**src/rtl/noc_flit_mux2.sv**
```systemverilog
// Registered 2:1 NoC flit multiplexer with one-hot select and an optional
// packet-lock mode that holds the chosen port from a HEAD flit until its TAIL.
module noc_flit_mux2 #(
  parameter int unsigned DATA_W  = 66,
  parameter int unsigned VCH_W   = 2,
  parameter int unsigned SEL_W   = 5,
  parameter bit          LOCK_EN = 1'b0
) (
  input  logic              clk,
  input  logic              rst,
  input  logic [DATA_W-1:0] idata_0,
  input  logic              ivalid_0,
  input  logic [VCH_W-1:0]  ivch_0,
  input  logic [DATA_W-1:0] idata_1,
  input  logic              ivalid_1,
  input  logic [VCH_W-1:0]  ivch_1,
  input  logic [SEL_W-1:0]  sel,
  output logic [DATA_W-1:0] odata,
  output logic              ovalid,
  output logic [VCH_W-1:0]  ovch
);

  localparam int unsigned TYPE_W = 2;
  localparam logic [TYPE_W-1:0] TYPE_HEAD = 2'b01;
  localparam logic [TYPE_W-1:0] TYPE_TAIL = 2'b10;

  typedef enum logic {
    ST_IDLE   = 1'b0,
    ST_LOCKED = 1'b1
  } state_t;

  state_t            state_q, state_d;
  logic              lock_port_q, lock_port_d;
  logic [DATA_W-1:0] odata_q, odata_d;
  logic              ovalid_q, ovalid_d;
  logic [VCH_W-1:0]  ovch_q, ovch_d;

  logic              port_act;
  logic              port_idx;
  logic [DATA_W-1:0] pick_data;
  logic              pick_valid;
  logic [VCH_W-1:0]  pick_vch;
  logic [TYPE_W-1:0] pick_type;

  // Select bits above [1:0] carry no meaning for a two-port mux.
  logic unused_sel_c;
  assign unused_sel_c = ^sel[SEL_W-1:2];

  // Effective port, then next-state and output-register loads.
  always_comb begin
    state_d     = state_q;
    lock_port_d = lock_port_q;
    port_act    = 1'b0;
    port_idx    = 1'b0;
    odata_d     = '0;
    ovalid_d    = 1'b0;
    ovch_d      = '0;

    if (LOCK_EN && (state_q == ST_LOCKED)) begin
      port_act = 1'b1;
      port_idx = lock_port_q;
    end else if (sel[0]) begin
      port_act = 1'b1;
      port_idx = 1'b0;
    end else if (sel[1]) begin
      port_act = 1'b1;
      port_idx = 1'b1;
    end

    pick_data  = port_idx ? idata_1  : idata_0;
    pick_valid = port_idx ? ivalid_1 : ivalid_0;
    pick_vch   = port_idx ? ivch_1   : ivch_0;
    pick_type  = pick_data[DATA_W-1 -: TYPE_W];

    if (port_act) begin
      odata_d  = pick_data;
      ovalid_d = pick_valid;
      ovch_d   = pick_vch;
    end

    if (LOCK_EN && port_act && pick_valid) begin
      unique case (state_q)
        ST_IDLE: begin
          if (pick_type == TYPE_HEAD) begin
            state_d     = ST_LOCKED;
            lock_port_d = port_idx;
          end
        end
        ST_LOCKED: begin
          if (pick_type == TYPE_TAIL) begin
            state_d = ST_IDLE;
          end
        end
        default: state_d = ST_IDLE;
      endcase
    end

    if (!LOCK_EN) begin
      state_d     = ST_IDLE;
      lock_port_d = 1'b0;
    end
  end

  always_ff @(posedge clk or posedge rst) begin
    if (rst) begin
      state_q     <= ST_IDLE;
      lock_port_q <= 1'b0;
      odata_q     <= '0;
      ovalid_q    <= 1'b0;
      ovch_q      <= '0;
    end else begin
      state_q     <= state_d;
      lock_port_q <= lock_port_d;
      odata_q     <= odata_d;
      ovalid_q    <= ovalid_d;
      ovch_q      <= ovch_d;
    end
  end

  assign odata  = odata_q;
  assign ovalid = ovalid_q;
  assign ovch   = ovch_q;

endmodule

```
**config.mk**
```make
export PLATFORM = asap7
export DESIGN_NAME = noc_flit_mux2
export DESIGN_NICKNAME = d
export VERILOG_FILES = /design/src/rtl/noc_flit_mux2.sv
export SDC_FILE = /design/constraint.sdc
export NUM_CORES = 1
export LEC_CHECK = 0
export ABC_AREA = 1
export BUFFER_PORTS_ARGS = -buffer_cell BUFx2_ASAP7_75t_R
export CAP_MARGIN = 20
export CORE_ASPECT_RATIO = 1.25
export CORE_MARGIN = 2
export CORE_UTILIZATION = 45
export CORNER = BC
export CTS_CLUSTER_SIZE = 40
export DETAILED_ROUTE_END_ITERATION = 10
export PLACE_DENSITY_LB_ADDON = 0.12
export SLEW_MARGIN = 20
export SYNTH_ARGS = -nofsm -noshare
export SYNTH_HDL_FRONTEND = slang
export SYNTH_SLANG_ARGS = --single-unit
```
**constraint.sdc**
```tcl
# times in ps, capacitances in fF
create_clock -name clk -period 240 [get_ports clk]
set_input_delay 24 -clock clk [delete_from_list [all_inputs] [get_ports clk]]
set_output_delay 24 -clock clk [all_outputs]
set_load 10 [all_outputs]
```
==> flow_metrics.tcl, run 1 <==
set metrics [dict create \
    clockBufferDepth 2 \
    portBuffers 210 \
    synth_common_cells "INVx1, DFFASRHQNx1, NAND2x1, OAI21x1, BUFx2" \
    viasPerCell 5.34 \
    wl_mm 1.81 \
    hold_viol 0 \
    drc 0 \
    cp.required_ps 216 \
    die_w_um 13.2 \
    cpMaxStageDelayCell "DFFASRHQNx1" \
    dp_hpwl_mm 1.10 \
    path_clk_slew_ps 17 \
    yosysWarnings 1 \
    dr_wl_m4_um 240 \
    critPathMaxStageDelay_ps 43 \
    synth_most_common_cell "INVx1" \
    fp.dieH_um 15.5 \
    grt_max_degree 70 \
    crit_path_end_kind "output port" \
    hp-class "in2reg" \
    finalWorstSetupSlack_ps 90.2 \
    max_freq_mhz 6680 \
    post_cts_resized 0 \
    min_from "idata_1[58]" \
    synth-seq-cells 69 \
    worst_ep_arrival_time_ps 126 \
    diodes 0 \
    synth_top_flop_cell "DFFASRHQNx1" \
    drt-initial-drc-count 163 \
    stdcell_area_um2 89.7 \
    cts-root-buf "BUFx4" \
    hold_ws_ps 0.548 \
    leakage_nw 41.3 \
    cts_tree "built" \
    dieArea_um2 205 \
    critPathLaunchType "register" \
    cts_buffers 9 \
    setup_tns_ps 0 \
    syn-cell-area_um2 47.9 \
    gp_congestion 0.536 \
    synthCells 364 \
    dp_slack_ps 90.2 \
    worstMarginPinSlew_ps 128 \
    m2_length_um 455 \
    crit_fanout 1 \
    p_per_area_nw_per_um2 13400 \
    period_needed_ps 150 \
    grt_setup_unrepaired "no" \
    setup_viol 0 \
    post_synth_num_cell_types 11 \
    synth_top_area_share_pct 54.6 \
    rows 42 \
    holdPathEnd "odata[58]" \
    ys_seq_area_share_pct 54.6 \
    drive_above_1_share_pct 54.9 \
    synthArstFlopShare_pct 100 \
    status "finished, final reports clean" \
    vias 5344 \
    grt_pass1_wl_mm 2.28 \
    wl_per_cell_um 1.81 \
    maxCapViolations 0 \
    synth_area_leaders "DFFASRHQNx1, OAI21x1, INVx1" \
    nNetsFinal 1057 \
    grt_pass1_vias 4616 \
    crit_chain "INVx1 > BUFx2" \
    slew_viol_final 0 \
    htreeDepth 3 \
    dr_wl_m3_um 922 \
    drtAntennaViolNets 0 \
    path_buf_inv 2 \
    grt_overflow 0 \
    crit_type "reg2out" \
    power_mw 1.20 \
    timing.final.crit_share_pct 62.4 \
    synth_top_cell_by_area "DFFASRHQNx1" \
    ir_worst_vdd_mv 5.18 \
    maxSlewHeadroom_pct 60.1 \
    path_delay_family "flip-flops" \
    dr.pass1.iters 4 \
    area_growth_pct 87.3 \
    clock-sinks 69 \
    track_usage_pct 8.77 \
    holdPathStages 4 \
    synth.avg_cell_area_um2 0.132 \
    initial_core_util_pct 46.3 \
    pin_count 214 \
    core-area_um2 103 \
    dpl_cell_area_um2 67.8 \
]
==> metal layers <==
layer / share of wire (%) / vias to the layer above / GRT usage [%]
M7: 0.17 / - / 0
M6: 0 / 2 / 0
M5: 10 / 4 / 8.63
M4: 13 / 146 / 5.56
M3: 51 / 436 / 16.2
M2: 25 / 2721 / 13.5
M1: - / 2035 / -
==> worst max path at each step <==
stage / cells after the start / slack [ps] / end / from
after detailed placement: 5 / 90 / ovch[0] / sel[0]
final: 2 / 90 / odata[34] / odata[34]
after global placement: 5 / 90 / odata[5] / sel[0]
after global routing: 2 / 86 / odata[57] / odata[57]
after floorplan: 1 / 93 / odata[0] / rst
after CTS: 2 / 92 / odata[34] / odata[34]
==> cell type report <==
class / count / area, um2
multi-input combinational: 139 / 14.2
tap: 84 / 2.45
fill: 403 / 13.7
sequential: 69 / 26.2
timing repair buffer: 484 / 35.5
tie: 69 / 3.02
clock inverter: 1 / 0.0729
inverter: 140 / 6.15
clock buffer: 15 / 2.14
==> stage by stage <==
| step | std cells | util [%] |
|---|---|---|
| finish | 1001 | 86.7 |
| global route | 1001 | 86.7 |
| detailed placement | 715 | 65.6 |
| global placement | 715 | 65.6 |
| CTS | 878 | 78.1 |
| floorplan | 432 | - |
==> logic make-up (layout without fill, tap and decap cells) <==
kind of cell | Yosys count | count (layout) | synth area share (%)
buffers and inverters | 155 | 640 | 15.6
and+or+nand+nor | 70 | 70 | 12.9
AOI/OAI and AO/OA | 69 | 69 | 16.8
DFF | 69 | 69 | 54.6
other | 1 | 69 | 0.0913
==> layout by cell type, fill, tap and decap left out <==
master	count
BUFx2	480
INVx1	138
NAND2x1	69
OAI21x1	69
DFFASRHQNx1	69
TIEHIx1	69
BUFx4	9
BUFx12	3
BUFx8	3
BUFx6f	3
INVx2	2
NAND2x2	1
INVx3	1
BUFx3	1
==> report_power, final <==
group / leakage (nW) / internal (mW) / switching, mW
clock network: 1.88 / 0.231 / 0.155
registers: 7.86 / 0.360 / 0.0104
logic: 31.5 / 0.182 / 0.262
==> flip-flops by register name (all words and copies together) (netlist names) <==
name / flops
odata: 66
ovalid: 1
ovch: 2
==> repair_timing <==
action / 4_1_cts / 5_1_grt
setup buffers: 0 / 0
hold buffers: 147 / 123
hold endpoints to repair: 97 / 80
Note: power is estimated with default switching activity, not from simulation.
==> run 2, diff against run 1 <==
clock period = 140 ps   (was 240 ps; I/O delays follow)
==> run 2 against run 1 <==
Core utilization grew 2.6 points. Non-clock buffer count is 29 higher. Flip-flop and latch count stayed put. Design area grew 3.0%. First-iteration DRC count shrank 28%. Worst setup slack worse by 89 ps. Combinational power is 81% higher. Via count rose by 4.5%. Critical path depth unchanged. Clock power rose by 45%. Largest cell class unchanged.
==> flow_metrics.tcl, run 2 (synthesis gave the netlist of run 1 again) <==
set metrics [dict create \
    fp.dieH_um 15.5 \
    max_freq_mhz 7220 \
    hp-class "in2async" \
    clkPwrFrac_pct 27.9 \
    grt_pass1_vias 4636 \
    grt_max_degree 70 \
    path_clk_slew_ps 18 \
    path_delay_family "flip-flops" \
    drc 0 \
    drive_above_1_share_pct 56.2 \
    comb_power_share_pct 40.3 \
    critPathLaunchType "register" \
    core-area_um2 103 \
    nNetsFinal 1086 \
    maxCapViolations 0 \
    intPower_mw 1.26 \
    cpMaxStageDelayCell "DFFASRHQNx1" \
    cts-root-buf "BUFx4" \
    p_per_area_nw_per_um2 21600 \
    cts_setup_buffers 0 \
    timing.final.crit_share_pct 98.9 \
    vias 5586 \
    crit_fanout 1 \
    switching_share_pct 36.9 \
    dieArea_um2 205 \
    wl_mm 2.00 \
    clock-sinks 69 \
    dr.pass1.iters 4 \
    drtAntennaViolNets 0 \
    status "finished, final reports clean" \
    portBuffers 210 \
    startpoint "odata[34]" \
    pwr-share-seq_pct 31.8 \
    crit_chain "INVx1 > BUFx3" \
    final_cell_mix "BUFx2, INVx1" \
    rows 42 \
    path_buf_inv 2 \
    dp_hpwl_mm 1.11 \
    leakage_nw 43.6 \
    die_w_um 13.2 \
    grt_overflow 0 \
    crit_path_end_kind "output port" \
    critPathMaxStageDelay_ps 44 \
    hold_viol 0 \
    viasPerCell 5.42 \
    final_common_cell "BUFx2" \
    cts_tree "built" \
    power_mw 2.00 \
    gp_congestion 0.541 \
    period_needed_ps 139 \
    ir_worst_vdd_mv 10.3 \
    worstMarginPinSlew_ps 84.5 \
    grt_pass1_wl_mm 2.36 \
    area_growth_pct 93.0 \
    p_sw_mw 0.738 \
    dp_slack_ps 24.0 \
    nFillCells 353 \
    htreeDepth 3 \
    clockBufferDepth 2 \
    worst_ep_arrival_time_ps 125 \
    regArea_um2 26.2 \
    drt-initial-drc-count 117 \
    wl_per_cell_um 1.94 \
    pin_count 214 \
    maxSlewHeadroom_pct 73.6 \
    finalWorstSetupSlack_ps 1.49 \
    diodes 0 \
    final_cells 1030 \
    setup_tns_ps 0 \
    track_usage_pct 9.16 \
    crit_type "reg2out" \
    largest_register_ffs 66 \
    setup_viol 0 \
    dpl.cell_count 719 \
    cp.required_ps 126 \
    cts_buffers 9 \
    multi_input_area_um2 14.2 \
    slew_viol_final 0 \
    initial_core_util_pct 46.3 \
]
run 2: cell count changes in the layout (fill, tap and decap cells not counted), sizes merged:
cell	previous run	this run
BUF	499	529
INV	141	140
run 2: stage by stage:
step	util, %	hold slack (ps)	cell area, um2
finish	89.3	0.939	92.5
global route	89.3	-0.936	92.5
CTS	78.4	-23.0	81.2
detailed placement	66.3	24.4	68.6
global placement	66.3	24.2	68.6
floorplan	-	14.5	50.9
run 2: final timing paths:
kind,endpoint,slack (ps),depth (start not counted)
max in group asynchronous,odata[8],88,5
worst min-delay path,odata[16],0.9,4
min in group clk,odata[24],2,5
worst max-delay path,odata[34],1,2
run 2: layout make-up:
class / instances / share of cell area, %
clock buffers: 16 / 1.94
inverters: 140 / 6.66
multi-input cells: 139 / 15.4
flip-flops and latches: 69 / 28.3
well taps: 84 / 2.65
tie cells: 69 / 3.26
repair buffers: 513 / 41.8
run 2: power by group through the flow:
stage                     registers [mW]  logic (mW)  clock network, mW
after floorplan                    0.647       0.387                  0
final                              0.635       0.805              0.557
after detailed placement           0.647       0.573                  0
after global routing               0.637       0.831              0.577
after global placement             0.646       0.569                  0
after CTS                          0.634       0.674              0.553
run 2: metal layers:
metal	wire, um	vias to the layer above	GRT usage (%)
M1	-	2093	-
M2	521	2859	15.0
M3	1070	499	17.0
M4	260	135	5.76
M5	154	0	8.06
M6	0	0	0
M7	0	-	0
run 2: timing repair:
action	CTS	global route
hold endpoints to repair	81	69
resized for setup	0	38
setup endpoints to repair	0	38
hold buffers	148	147
==> run 3, diff against run 2 <==
BUFFER_PORTS_ARGS = not set   (was -buffer_cell BUFx2_ASAP7_75t_R)
CAP_MARGIN = 30   (was 20)
CTS_CLUSTER_SIZE = 25   (was 40)
DONT_BUFFER_PORTS = 1   (was not set)
==> run 3 against run 2 <==
The run now ends with negative hold slack unresolved. Core utilization is 20 points lower. Flip-flop and latch count did not move. Hold slack lost 25 ps. Via count down 28%. Design area decreased by 22%. Die area unchanged. First-iteration DRC count down 56%. Critical path type unchanged. Largest cell class is now registers.
==> flow_metrics.tcl, run 3 (synthesis gave the netlist of run 1 again) <==
set metrics [dict create \
    dp_hpwl_um 988 \
    maxSlewHeadroom_pct 63.5 \
    cp.required_ps 126 \
    final_cells 754 \
    cts_buffers 9 \
    diodes 0 \
    drive_above_1_share_pct 41.9 \
    pin_count 214 \
    path_delay_family "flip-flops" \
    timing.final.crit_share_pct 97.4 \
    fp.dieH_um 15.5 \
    largest_register_ffs 66 \
    maxCapViolations 0 \
    die_w_um 13.2 \
    violations "negative hold slack" \
    clockBufferDepth 2 \
    path_buf_inv 1 \
    grt_pass1_wl_mm 1.95 \
    cts-root-buf "BUFx4" \
    setup_viol 0 \
    crit_path_end_kind "output port" \
    path_clk_slew_ps 15 \
    cts_setup_buffers 0 \
    core-area_um2 103 \
    critPathLaunchType "register" \
    track_usage_pct 7.59 \
    area_growth_pct 50.0 \
    drtAntennaViolNets 0 \
    worstMarginPinSlew_ps 117 \
    dpl_cell_area_um2 52.8 \
    dieArea_um2 205 \
    dr.pass1.iters 3 \
    slew_viol_final 0 \
    gp_congestion 0.556 \
    leakage_nw 31.8 \
    final_cell_mix "BUFx2, INVx1" \
    rows 42 \
    nNetsFinal 810 \
    grt_pass1_vias 3638 \
    ir_worst_vdd_mv 8.98 \
    period_needed_ps 136 \
    drc 0 \
    clock-sinks 69 \
    portBuffers 0 \
    grt_overflow 0 \
    status "complete, but fails checks" \
    hold_ws_ps -24.1 \
    wl_per_cell_um 1.90 \
    vias 4030 \
    stdcell_area_um2 71.9 \
    critPathMaxStageDelay_ps 41 \
    worst_ep_arrival_time_ps 122 \
    crit_fanout 1 \
    htreeDepth 3 \
    cts_tree "built" \
    hold_viol 130 \
    max_freq_mhz 7340 \
    p_per_area_nw_per_um2 24400 \
    cpMaxStageDelayCell "DFFASRHQNx1" \
    crit_chain "INVx1" \
    hp-class "in2async" \
    grt_max_degree 71 \
    viasPerCell 5.34 \
    wl_mm 1.43 \
    final_common_cell "BUFx2" \
    initial_core_util_pct 46.3 \
    drt-initial-drc-count 52 \
    dpl.cell_count 507 \
    crit_type "reg2out" \
]
-- run 3: changes by cell type in the layout (fill, tap and decap cells not counted), moves of 2 or more --
cell / delta
BUFx2: -237
BUFx3: -40
BUFx8: +2
INVx1: -25
INVx2: +25
-- run 3: worst paths after layout --
kind	from	endpoint	depth (start not counted)
min in group clk	idata_1[32]	odata[32]	3
max in group asynchronous	rst	odata[15]	2
worst min-delay path	rst	odata[59]	2
worst max-delay path	odata[59]	odata[59]	1
-- run 3: per-layer routing --
| layer | up-vias | global-route usage, % | wire, um |
|---|---|---|---|
| M2 | 2034 | 11.8 | 369 |
| M1 | 1541 | - | - |
| M3 | 323 | 13.1 | 641 |
| M4 | 132 | 5.86 | 212 |
| M7 | - | 0 | 0 |
| M6 | 0 | 0 | 0 |
| M5 | 0 | 7.54 | 205 |
-- run 3: what timing repair did --
item                                    in CTS  in global routing
endpoints found under the hold margin      138                138
hold buffers                               105                126
gates resized for setup                      0                 25
endpoints found under the setup margin       0                 25
-- run 3: final cells by class --
class	count	area (um2)
fillers	531	31.6
flip-flops and latches	69	26.2
repair buffers	237	17.7
multi-input cells	139	14.2
inverters	140	6.52
tie cells	69	3.02
well taps	84	2.45
clock buffers	16	1.84
-- run 3: stage by stage --
stage          power, mW  TNS (ps)  utilization (%)  worst slack (ps)  hold slack, ps
2_1_floorplan       1.03         0                -              2.80            14.5
3_3_place_gp        1.04         0             51.0              24.9            14.8
3_5_place_dp        1.04         0             51.0              23.8            15.0
4_1_cts             1.66         0             60.2              1.65           -35.0
5_1_grt             1.80     -1.28             69.4            -0.881           -25.4
6_report            1.76         0             69.4              3.68           -24.1
-- run 3: power by group --
group | internal (mW) | leakage, nW | total (mW) | switching, mW
Sequential | 0.617 | 7.86 | 0.639 | 0.0218
Combinational | 0.184 | 22.5 | 0.562 | 0.377
Clock | 0.307 | 1.42 | 0.554 | 0.247
